File: config.mk
export PLATFORM = ihp-sg13g2
export DESIGN_NAME = alu_arbiter
export DESIGN_NICKNAME = d
export VERILOG_FILES = /design/src/rtl/alu_arbiter_pkg.sv /design/src/rtl/ALU_32bits.sv /design/src/rtl/alu_arbiter.sv
export SDC_FILE = /design/constraint.sdc
export NUM_CORES = 1
export LEC_CHECK = 0
export BUFFER_PORTS_ARGS = -buffer_cell sg13g2_buf_4
export CORE_AREA = 24 24 299 302
export CTS_CLUSTER_DIAMETER = 30
export DETAILED_ROUTE_END_ITERATION = 16
export DIE_AREA = 0 0 323 326
export GPL_TIMING_DRIVEN = 0
export PLACE_DENSITY = 0.47
export SLEW_MARGIN = 25
export SYNTH_ARGS = -nofsm -noshare
export SYNTH_HDL_FRONTEND = slang
export SYNTH_HIERARCHICAL = 1
export SYNTH_SLANG_ARGS = --single-unit
File: constraint.sdc
create_clock -name clk -period 6.3 [get_ports clk]
set_input_delay 0 -clock clk [delete_from_list [all_inputs] [get_ports clk]]
set_output_delay 0 -clock clk [all_outputs]
set_load 0.05 [all_outputs]
File: src/rtl/alu_arbiter_pkg.sv
// rtl/alu_arbiter_pkg.sv - shared opcodes, FSM state encoding and opcode legality helper
//
// Purpose : constants shared by the ALU and the two-requester arbiter.
// Contents: OP_* function codes, state_t (IDLE/EXEC/RESP), op_legal().
package alu_arbiter_pkg;

  localparam logic [5:0] OP_AND = 6'b100100;
  localparam logic [5:0] OP_OR  = 6'b100101;
  localparam logic [5:0] OP_ADD = 6'b100000;
  localparam logic [5:0] OP_SUB = 6'b100010;
  localparam logic [5:0] OP_SLT = 6'b101010;

  typedef enum logic [1:0] {
    ST_IDLE = 2'd0,
    ST_EXEC = 2'd1,
    ST_RESP = 2'd2
  } state_t;

  function automatic logic op_legal(input logic [5:0] sig);
    case (sig)
      OP_AND, OP_OR, OP_ADD, OP_SUB, OP_SLT: op_legal = 1'b1;
      default:                               op_legal = 1'b0;
    endcase
  endfunction

endpackage

File: src/rtl/ALU_32bits.sv
// rtl/ALU_32bits.sv - combinational 32-bit ALU (AND, OR, ADD, SUB, SLT)
//
// Purpose : pure combinational datapath used by alu_arbiter.
// Ports   : dataA, dataB  - 32-bit operands
//           signal        - 6-bit function code
//           dataOut       - 32-bit result (0 for unknown codes)
module ALU_32bits
  import alu_arbiter_pkg::*;
(
  input  logic [31:0] dataA,
  input  logic [31:0] dataB,
  input  logic [5:0]  signal,
  output logic [31:0] dataOut
);

  always_comb begin
    dataOut = 32'd0;
    case (signal)
      OP_AND: dataOut = dataA & dataB;
      OP_OR:  dataOut = dataA | dataB;
      OP_ADD: dataOut = dataA + dataB;
      OP_SUB: dataOut = dataA - dataB;
      // Set-less-than compares as two's-complement signed values.
      OP_SLT: dataOut = ($signed(dataA) < $signed(dataB)) ? 32'd1 : 32'd0;
      default: dataOut = 32'd0;
    endcase
  end

endmodule

File: src/rtl/alu_arbiter.sv
// rtl/alu_arbiter.sv - two-requester round-robin front end for a single shared ALU
//
// Purpose : accepts one operation at a time from requester 0 or 1, runs it
//           through ALU_32bits and returns the result to the granted requester.
// Ports   : clk, rst_n (sync, active-low)
//           reqN_valid/ready/dataA/dataB/signal - request channel, N=0,1
//           rspN_valid/ready/data/err           - response channel, N=0,1
//           busy                                - transaction in flight
module alu_arbiter
  import alu_arbiter_pkg::*;
#(
  parameter int WIDTH = 32,
  parameter int SIG_W = 6
) (
  input  logic             clk,
  input  logic             rst_n,
  input  logic             req0_valid,
  output logic             req0_ready,
  input  logic [WIDTH-1:0] req0_dataA,
  input  logic [WIDTH-1:0] req0_dataB,
  input  logic [SIG_W-1:0] req0_signal,
  input  logic             req1_valid,
  output logic             req1_ready,
  input  logic [WIDTH-1:0] req1_dataA,
  input  logic [WIDTH-1:0] req1_dataB,
  input  logic [SIG_W-1:0] req1_signal,
  output logic             rsp0_valid,
  input  logic             rsp0_ready,
  output logic [WIDTH-1:0] rsp0_data,
  output logic             rsp0_err,
  output logic             rsp1_valid,
  input  logic             rsp1_ready,
  output logic [WIDTH-1:0] rsp1_data,
  output logic             rsp1_err,
  output logic             busy
);

  state_t           state_q, state_d;
  logic             rr_q, rr_d;        // requester preferred on a tie
  logic             grant_q, grant_d;  // requester owning the transaction
  logic [WIDTH-1:0] a_q, a_d, b_q, b_d, res_q, res_d;
  logic [SIG_W-1:0] sig_q, sig_d;
  logic             err_q, err_d;

  logic [WIDTH-1:0] alu_out;
  logic             any_req;
  logic             pick;
  logic             rsp_hs;

  ALU_32bits u_alu (
    .dataA  (a_q),
    .dataB  (b_q),
    .signal (sig_q),
    .dataOut(alu_out)
  );

  always_comb begin
    any_req = req0_valid | req1_valid;
    // Tie goes to the pointer; otherwise whoever is valid.
    pick    = (req0_valid && req1_valid) ? rr_q : req1_valid;
    rsp_hs  = grant_q ? rsp1_ready : rsp0_ready;

    state_d = state_q;
    rr_d    = rr_q;
    grant_d = grant_q;
    a_d     = a_q;
    b_d     = b_q;
    sig_d   = sig_q;
    res_d   = res_q;
    err_d   = err_q;

    case (state_q)
      ST_IDLE: begin
        if (any_req) begin
          grant_d = pick;
          a_d     = pick ? req1_dataA  : req0_dataA;
          b_d     = pick ? req1_dataB  : req0_dataB;
          sig_d   = pick ? req1_signal : req0_signal;
          state_d = ST_EXEC;
        end
      end
      ST_EXEC: begin
        res_d   = op_legal(sig_q) ? alu_out : '0;
        err_d   = ~op_legal(sig_q);
        state_d = ST_RESP;
      end
      ST_RESP: begin
        if (rsp_hs) begin
          rr_d    = ~grant_q;
          state_d = ST_IDLE;
        end
      end
      default: state_d = ST_IDLE;
    endcase
  end

  always_ff @(posedge clk) begin
    if (!rst_n) begin
      state_q <= ST_IDLE;
      rr_q    <= 1'b0;
      grant_q <= 1'b0;
      a_q     <= '0;
      b_q     <= '0;
      sig_q   <= '0;
      res_q   <= '0;
      err_q   <= 1'b0;
    end else begin
      state_q <= state_d;
      rr_q    <= rr_d;
      grant_q <= grant_d;
      a_q     <= a_d;
      b_q     <= b_d;
      sig_q   <= sig_d;
      res_q   <= res_d;
      err_q   <= err_d;
    end
  end

  // Outputs are gated by rst_n so they read 0 in the cycle reset is applied,
  // before the state registers have been cleared.
  assign req0_ready = rst_n && (state_q == ST_IDLE) && any_req && !pick;
  assign req1_ready = rst_n && (state_q == ST_IDLE) && any_req &&  pick;
  assign rsp0_valid = rst_n && (state_q == ST_RESP) && !grant_q;
  assign rsp1_valid = rst_n && (state_q == ST_RESP) &&  grant_q;
  assign rsp0_data  = rst_n ? res_q : '0;
  assign rsp1_data  = rst_n ? res_q : '0;
  assign rsp0_err   = rst_n && err_q;
  assign rsp1_err   = rst_n && err_q;
  assign busy       = rst_n && (state_q != ST_IDLE);

endmodule
File: ihp-sg13g2_excerpts/config.mk
# Some lines of ihp-sg13g2/config.mk
# The design's config.mk overrides what is set with ?=.
export DONT_USE_CELLS += \
sg13g2_lgcp_1 \
sg13g2_sighold \
sg13g2_slgcp_1 \
sg13g2_dfrbp_2
export IO_PLACER_V ?= Metal2
export IO_PLACER_H ?= Metal3
export MIN_ROUTING_LAYER    ?= Metal2
export MAX_ROUTING_LAYER    ?= Metal5
File: ihp-sg13g2_excerpts/tech.lef
# Some lines of ihp-sg13g2/lef/sg13g2_tech.lef
LAYER Metal2
  TYPE ROUTING ;
  DIRECTION VERTICAL ;
  PITCH 0.48 ;
  WIDTH 0.20 ;
END Metal2
LAYER Metal3
  TYPE ROUTING ;
  DIRECTION HORIZONTAL ;
  PITCH 0.42 ;
  WIDTH 0.20 ;
END Metal3
LAYER Metal4
  TYPE ROUTING ;
  DIRECTION VERTICAL ;
  PITCH 0.48 ;
  WIDTH 0.20 ;
END Metal4
LAYER Metal5
  TYPE ROUTING ;
  DIRECTION HORIZONTAL ;
  PITCH 0.42 ;
  WIDTH 0.20 ;
END Metal5
# Some lines of ihp-sg13g2/lef/sg13g2_stdcell.lef
SITE CoreSite
  CLASS CORE ;
  SIZE 0.48 BY 3.78 ;
END CoreSite
File: ihp-sg13g2_excerpts/setRC.tcl
# Some lines of ihp-sg13g2/setRC.tcl
# kohm/um and pF/um, for estimates until the routed wires are extracted.
set_layer_rc -layer Metal2 -resistance 2.53519E-03 -capacitance 1.69121E-04
set_layer_rc -layer Metal3 -resistance 1.54329E-03 -capacitance 1.82832E-04
set_layer_rc -layer Metal4 -resistance 6.31424E-04 -capacitance 1.66454E-04
set_layer_rc -layer Metal5 -resistance 6.84051E-04 -capacitance 8.57431E-05
set_wire_rc -signal -resistance 2.07259E-03 -capacitance 1.73072E-04
set_wire_rc -clock -resistance 2.48603E-03 -capacitance 1.44812E-04
File: ihp-sg13g2_excerpts/cells.lib
/* An excerpt, not the whole library; the values are those that the flow read. Cells: for some kinds
   of gate, the type with the most instances after synthesis. Some cells of the worst setup path
   after synthesis are included. Delay tables are given for some arcs of that path, cut to the rows
   and columns near its slews and loads. Of an arc's conditions, only those that set its delay on
   the path are kept. Further tables are examples, with their first few index points only. Other
   cells, attributes and tables are omitted. */
/* ihp-sg13g2/lib/sg13g2_stdcell_typ_1p20V_25C.lib */
library (sg13g2_stdcell_typ_1p20V_25C) {
  delay_model : table_lookup;
  capacitive_load_unit (1,pf);
  leakage_power_unit : "1pW";
  time_unit : "1ns";
  voltage_unit : "1V";
  nom_temperature : 25;
  nom_voltage : 1.2;
  operating_conditions (sg13g2_stdcell_typ_1p20V_25C) {
    process : 1;
    temperature : 25;
    voltage : 1.2;
  }
  power_lut_template (POWER_7x7ds1) {
    variable_1 : input_transition_time;
    variable_2 : total_output_net_capacitance;
  }
  lu_table_template (TIMING_DELAY_7x7ds1) {
    variable_1 : input_net_transition;
    variable_2 : total_output_net_capacitance;
  }
  cell (sg13g2_a21o_1) {
    area : 12.7008;
    pin (X) {
      direction : "output";
      function : "((A1*A2)+B1)";
      max_capacitance : 0.3;
      timing () {
        related_pin : "A2";
        timing_sense : positive_unate;
        timing_type : combinational;
        when : "!B1";
        cell_fall (TIMING_DELAY_7x7ds1) {
          index_1 ("0.0186, 0.0966");
          index_2 ("0.001, 0.0234");
          values ( \
            "0.100553, 0.165033", \
            "0.131804, 0.196942" \
          );
        }
      }
    }
    pin (A1) {
      direction : "input";
      capacitance : 0.00271758;
    }
    pin (A2) {
      direction : "input";
      capacitance : 0.00280734;
    }
    pin (B1) {
      direction : "input";
      capacitance : 0.00263163;
    }
  }
  cell (sg13g2_a221oi_1) {
    area : 14.5152;
    cell_leakage_power : 157.856;
    pin (Y) {
      direction : "output";
      function : "!((A1*A2)+(B1*B2)+C1)";
      max_capacitance : 0.3;
      internal_power () {
        related_pin : "C1";
        rise_power (POWER_7x7ds1) {
          index_1 ("0.0186, 0.0966");
          index_2 ("0.001, 0.0234, 0.039");
          values ( \
            "0.00379407, 0.00411218, 0.00411324", \
            "0.0036482, 0.00386888, 0.00390409" \
          );
        }
      }
    }
    pin (A1) {
      direction : "input";
      capacitance : 0.00296655;
    }
    pin (A2) {
      direction : "input";
      capacitance : 0.00300247;
    }
    pin (B1) {
      direction : "input";
      capacitance : 0.00292453;
    }
    pin (B2) {
      direction : "input";
      capacitance : 0.00302059;
    }
    pin (C1) {
      direction : "input";
      capacitance : 0.0028559;
    }
  }
  cell (sg13g2_and2_1) {
    area : 9.072;
    cell_leakage_power : 137.61;
    pin (X) {
      direction : "output";
      function : "(A*B)";
      max_capacitance : 0.3;
    }
    pin (A) {
      direction : "input";
      capacitance : 0.00254256;
    }
    pin (B) {
      direction : "input";
      capacitance : 0.00253612;
    }
  }
  cell (sg13g2_buf_2) {
    area : 9.072;
    pin (X) {
      direction : "output";
      function : "A";
      max_capacitance : 0.6;
      timing () {
        related_pin : "A";
        timing_sense : positive_unate;
        timing_type : combinational;
        cell_rise (TIMING_DELAY_7x7ds1) {
          index_1 ("0.0186, 0.0966");
          index_2 ("0.001, 0.0468");
          values ( \
            "0.0560683, 0.126202", \
            "0.0935084, 0.164723" \
          );
        }
      }
    }
    pin (A) {
      direction : "input";
      capacitance : 0.00261926;
    }
  }
  cell (sg13g2_dfrbpq_1) {
    area : 48.9888;
    pin (Q) {
      direction : "output";
      function : "IQ";
      max_capacitance : 0.3;
      timing () {
        related_pin : "CLK";
        timing_sense : non_unate;
        timing_type : rising_edge;
        cell_fall (TIMING_DELAY_7x7ds1) {
          index_1 ("0.0186, 0.0966, 0.174");
          index_2 ("0.001, 0.0234");
          values ( \
            "0.154285, 0.209118", \
            "0.191894, 0.246853", \
            "0.217177, 0.272107" \
          );
        }
      }
    }
    pin (CLK) {
      direction : "input";
      capacitance : 0.00276968;
    }
    pin (D) {
      direction : "input";
      capacitance : 0.00141962;
    }
    pin (RESET_B) {
      direction : "input";
      capacitance : 0.00508666;
    }
    ff (IQ,IQN) {
      clear : "RESET_B'";
      clocked_on : "CLK";
      next_state : "D";
    }
  }
  cell (sg13g2_mux2_1) {
    area : 18.144;
    pin (X) {
      direction : "output";
      function : "(!S*A0)+(S*A1)";
      max_capacitance : 0.3;
      timing () {
        related_pin : "A1";
        timing_sense : positive_unate;
        timing_type : combinational;
        cell_fall (TIMING_DELAY_7x7ds1) {
          index_1 ("0.0186, 0.0966");
          index_2 ("0.001, 0.0234");
          values ( \
            "0.0969935, 0.171768", \
            "0.128675, 0.204437" \
          );
        }
      }
    }
    pin (A0) {
      direction : "input";
      capacitance : 0.00278055;
    }
    pin (A1) {
      direction : "input";
      capacitance : 0.00288461;
    }
    pin (S) {
      direction : "input";
      capacitance : 0.00505031;
    }
  }
  cell (sg13g2_nand2_1) {
    area : 7.2576;
    cell_leakage_power : 81.2456;
    pin (Y) {
      direction : "output";
      function : "!(A*B)";
      max_capacitance : 0.3;
    }
    pin (A) {
      direction : "input";
      capacitance : 0.00288593;
    }
    pin (B) {
      direction : "input";
      capacitance : 0.00297812;
    }
  }
  cell (sg13g2_nand3_1) {
    area : 9.072;
    pin (Y) {
      direction : "output";
      function : "!(A*B*C)";
      max_capacitance : 0.3;
      timing () {
        related_pin : "B";
        timing_sense : negative_unate;
        timing_type : combinational;
        cell_fall (TIMING_DELAY_7x7ds1) {
          index_1 ("0.0186, 0.0966");
          index_2 ("0.001, 0.0234");
          values ( \
            "0.0533148, 0.188643", \
            "0.0793009, 0.223065" \
          );
        }
      }
    }
    pin (A) {
      direction : "input";
      capacitance : 0.00287977;
    }
    pin (B) {
      direction : "input";
      capacitance : 0.00300949;
    }
    pin (C) {
      direction : "input";
      capacitance : 0.00297917;
    }
  }
  cell (sg13g2_o21ai_1) {
    area : 9.072;
    cell_leakage_power : 126.64;
    pin (Y) {
      direction : "output";
      function : "!((A1+A2)*B1)";
      max_capacitance : 0.3;
    }
    pin (A1) {
      direction : "input";
      capacitance : 0.00337155;
    }
    pin (A2) {
      direction : "input";
      capacitance : 0.0033406;
    }
    pin (B1) {
      direction : "input";
      capacitance : 0.00320963;
    }
  }
}
; The excerpt's cells in the synthesized netlist
[synth_cells_by_type]
columns = lib_cell, count, total_area_um2
row1 = o21ai_1, 225, 2041.2
row2 = a221oi_1, 168, 2438.6
row3 = nand2_1, 129, 936.2
row4 = and2_1, 119, 1079.6
row5 = dfrbpq_1, 107, 5241.8
row6 = nand3_1, 52, 471.7
row7 = buf_2, 37, 335.7
row8 = a21o_1, 34, 431.8
row9 = mux2_1, 4, 72.6
row10 = other types (25), 607, 5704.0
row11 = total, 1482, 18753.2

; Slew, load and delay along the worst setup path after synthesis
; Ideal clock, no wire load.
[synth_path_start]
kind = register to register
launch_clock_arrival_ns = 0.0000
[synth_arcs]
columns = lib_cell, arc, edge_in_out, input_slew_ns, fanout, load_pF, arc_delay_ns, out_arrival_ns
row1 = dfrbpq_1, CLK to Q, rise to fall, 0.0000, 2, 0.0064, 0.1584, 0.1584
row2 = buf_4, A to X, fall to fall, 0.0299, 7, 0.0226, 0.0829, 0.2413
row3 = a21o_1, A2 to X, fall to fall, 0.0324, 2, 0.0057, 0.1197, 0.3610
row4 = a221oi_1, B2 to Y, fall to rise, 0.0360, 1, 0.0035, 0.1363, 0.4973
row5 = o21ai_1, A2 to Y, rise to fall, 0.1144, 4, 0.0147, 0.1328, 0.6301
row6 = o21ai_1, A1 to Y, fall to rise, 0.1039, 3, 0.0088, 0.1536, 0.7837
row7 = a221oi_1, B1 to Y, rise to fall, 0.1274, 3, 0.0066, 0.1133, 0.8970
row8 = nand3b_1, A_N to Y, fall to fall, 0.0929, 3, 0.0088, 0.1540, 1.0510
row9 = a221oi_1, A2 to Y, fall to rise, 0.1008, 2, 0.0059, 0.1942, 1.2452
row10 = nor3_1, A to Y, rise to fall, 0.1464, 2, 0.0060, 0.0884, 1.3336
row11 = o21ai_1, A2 to Y, fall to rise, 0.0581, 4, 0.0119, 0.1514, 1.4850
row12 = and2_1, B to X, rise to rise, 0.1545, 1, 0.0027, 0.1228, 1.6078
row13 = buf_2, A to X, rise to rise, 0.0285, 4, 0.0149, 0.0821, 1.6899
row14 = a22oi_1, A2 to Y, rise to fall, 0.0422, 1, 0.0028, 0.0655, 1.7554
row15 = mux2_1, A1 to X, fall to fall, 0.0538, 1, 0.0051, 0.1250, 1.8804
row16 = xnor2_1, B to Y, fall to fall, 0.0417, 1, 0.0032, 0.0903, 1.9707
row17 = o21ai_1, A2 to Y, fall to rise, 0.0433, 1, 0.0031, 0.0829, 2.0535
row18 = nand3_1, B to Y, rise to fall, 0.0747, 1, 0.0032, 0.0856, 2.1392
row19 = o21ai_1, A2 to Y, fall to rise, 0.0598, 1, 0.0014, 0.0770, 2.2161
[synth_path_end]
arrival_ns = 2.2161
t_required_ns = 6.1721
path_slack_ns = 3.9560

==> key figures <==
STA
  • Fin Setup TNS: 0 ns
  • Fin Clk Skew: 0.0145 ns
  • Pins Over Slew Limit: 0
  • Slew headroom: 76.4%
  • RSZ-0062 raised after global routing: false
  • Setup-failing EPs final: 0
  • Max Fclk: 301 MHz
  • Fin crit share: 52.7%
  • Tmin final: 3.32 ns
  • Slew @ Worst Pin: 0.592 ns
  • Final Hold Vio Count: 0
  • Max-fanout violation count: 1

Status
  • Failing checks: max-fanout violations
  • Status: finished with violations

Route
  • Initial drt markers: 735
  • Metal4 WL: 2.57 mm
  • DRT antenna net count: 0
  • Vias per Instance: 5.99
  • Final WL: 65.2 mm
  • 1st-pass router iterations: 5
  • Post-route DRC violation count: 0
  • Drt wl/cell: 32.1 um
  • Metal2 wire length: 30.0 mm
  • Via Count: 12186
  • Metal3 WL: 32.6 mm

Setup path
  • CP required: 6.47 ns
  • R2R depth: 17
  • Reg2reg end: res_q[30]
  • CP arrival: 3.49 ns
  • CP Max Fanout: 8
  • Worst path top cell family by delay: compound AO/OA/AOI/OAI gates
  • Most Frequent Cell on Critical Path: o21ai_1
  • CP Launch Type: register
  • Worst setup EP type: register
  • CP peak stage delay: 0.39 ns
  • Critical Path, Cell by Cell: buf_4 -> buf_1 -> nor2_1 -> or3_1 -> o21ai_1 -> o21ai_1 -> a221oi_1 -> nand3b_1 -> a221oi_1 -> nor4_1 -> a221oi_1 -> nor3_1 -> a22oi_1 -> xnor2_1 -> o21ai_1 -> nand3_1 -> o21ai_1
  • Reg2Reg Launch Point: a_q[4]
  • Reg2reg setup slack: 2.98 ns
  • WS Path Type: reg2reg
  • Slowest-stage cell, CP: nor4_1
  • CP bufs+invs: 2

CTS
  • CTS Buf Count: 17
  • Hold Buf Count CTS: 85
  • Bufs on Longest Clock Path: 2
  • Root Driver: buf_8
  • Worst skew pair latency: 0.31 ns
  • Clock sinks: 107
  • Post-CTS sizing: 0
  • CTS tree: done
  • Clock slew seen by the registers of the worst setup and hold paths: 0.03 ns
  • Post-CTS Setup Inserts: 0
  • CTS H-tree lvls: 4

Logic synthesis
  • Synth Instances: 1482
  • Synthesis Warnings: 4
  • Count of different cell masters after synthesis: 34
  • Sequential area share after synthesis: 28.0%
  • Main synth FF type: dfrbpq_1
  • Avg Cell Area, Syn: 12.7 sq um
  • Mapped Area: 0.0188 sq mm
  • Yosys reg bits: 107

Job
  • Maxcap violations: 0

Place
  • Port Buf Inserts: 215
  • Detail Placement HPWL: 55.5 mm
  • RD Place Congestion: 0.550

GRT
  • Largest net degree at the start of global routing: 17
  • Grt ovf: 0
  • Initial antenna violation count: 0
  • GRT Util Overall: 7.99%
  • First-pass GRT wire length: 94.6 mm
  • Number of global-route vias before repair: 12748

Power and ir drop
  • Worst VDD drop: 2.72 mV
  • PD cells: 94.5 mW/mm^2
  • Static Leak: 3210 nW
  • Power Total: 2.43 mW

Floorplanning
  • Core area: 0.0747 sq mm
  • Die W: 323 um
  • IO Count: 217
  • Initial Util: 25.1%
  • Area of the die: 0.105 sq mm
  • Die height: 326 um
  • Tap cell count: 0
  • Rows: 72

Final layout
  • Final nets: 2176
  • Layout overhead on the synthesized area: 37.2%
  • N_diodes: 0
  • Share of cells above drive strength 1: 16.2%
  • Util after Layout: 34.4%

Hold path
  • Min-Delay Endpoint: b_q[18]
  • Hold path start: req1_dataB[18]
  • Hold Crit Class: in2reg
  • WHS Path Cells: 4
## layout by cell type, fill, tap and decap left out
| master | n |
|---|---|
| buf_4 | 258 |
| o21ai_1 | 225 |
| buf_1 | 219 |
| a221oi_1 | 168 |
| nand2_1 | 129 |
| inv_1 | 122 |
| and2_1 | 119 |
| dfrbpq_1 | 107 |
| tiehi | 107 |
| dlygate4sd3_1 | 88 |
| a21oi_1 | 79 |
| nor2_1 | 65 |
| nand3_1 | 52 |
| xnor2_1 | 41 |
| buf_2 | 37 |
| nand2b_1 | 34 |
| a21o_1 | 34 |
| nor3_1 | 21 |
| nor2b_1 | 21 |
| buf_16 | 19 |
| xor2_1 | 16 |
| a22oi_1 | 12 |
| buf_8 | 10 |
| nor4_1 | 10 |
| and3_1 | 7 |
| or2_1 | 7 |
| or3_1 | 5 |
| mux2_1 | 4 |
| or4_1 | 4 |
| nand4_1 | 4 |
| nand3b_1 | 3 |
| inv_2 | 2 |
| nor2b_2 | 2 |
| nor2_2 | 1 |
| inv_8 | 1 |
## sequential cells by signal, indices dropped and copies added (netlist names)
signal   flops
a_q         32
b_q         32
err_q        1
grant_q      1
res_q       32
rr_q         1
sig_q        6
state_q      2
## routing by layer
layer   GRT usage [%]  part of all wire [%]  vias up
Metal5              0                 0.069        -
Metal4          0.434                   3.9        4
Metal3           14.6                    50      303
Metal2           17.1                    46     5595
Metal1              -                     -     6284
## synthesized netlist by cell type (all sizes together), types with 7 or more instances
cell,count,area [sq um]
or2,7,63.5
nor4,10,109
nor2b,23,216
nand2,129,936
and2,119,1080
o21ai,225,2040
a21oi,79,717
buf,191,2030
a221oi,168,2440
dfrbpq,107,5240
nand2b,34,308
xor2,16,232
a21o,34,432
a22oi,12,130
nor3,21,191
xnor2,41,595
nand3,52,472
and3,7,88.9
nor2,66,483
inv,120,670
## per-stage QoR
step / setup slack (ns) / hold slack, ns / area [sq um] / instances
6_report: 2.98 / 0.0350 / 25700 / 2033
3_5_place_dp: 2.95 / 0.191 / 23500 / 1923
3_3_place_gp: 3.11 / 0.191 / 22600 / 1803
2_1_floorplan: 3.96 / 0.115 / 19500 / 1588
5_1_grt: 2.56 / 0.00473 / 25700 / 2033
4_1_cts: 2.93 / 0.000230 / 25700 / 2030
## worst max-delay path by stage
stage                      start   endpoint  slack (ns)  cells after the start
after floorplan           a_q[0]  res_q[24]        3.96                     18
after global placement    b_q[4]  res_q[30]        3.11                     16
after detailed placement  a_q[4]  res_q[30]        2.95                     17
after CTS                 a_q[4]  res_q[30]        2.93                     17
after global routing      a_q[4]  res_q[30]        2.56                     17
final                     a_q[4]  res_q[30]        2.98                     17
## cell type report
class	count	area, sq um
flip-flops and latches	107	5240
fillers	5037	49000
clock buffers	17	749
repair buffers	423	5430
clock inverters	5	27.2
plain buffers	191	2030
multi-input cells	1063	10800
tie cells	107	777
inverters	120	670
## logic make-up after synthesis
family	after synthesis	synth area share [%]
muxes	4	0.387
xor gates and xnor gates	57	4.41
AOI/OAI and AO/OA	518	30.7
other	1	0.0387
buffers and inverters	311	14.4
and+or+nand+nor	484	22.1
DFF	107	28.0
## worst min-delay path: stages
cell,delay [ns]
buf_4,0.06
and2_1,0.07
a221oi_1,0.10
a221oi_1,0.08
## power breakdown
| group | switching (mW) | internal, mW |
|---|---|---|
| logic | 0.439 | 0.340 |
| clock network | 0.231 | 0.383 |
| registers | 0.0465 | 0.989 |
| total | 0.717 | 1.71 |
Power figures use the tool's default switching activity.
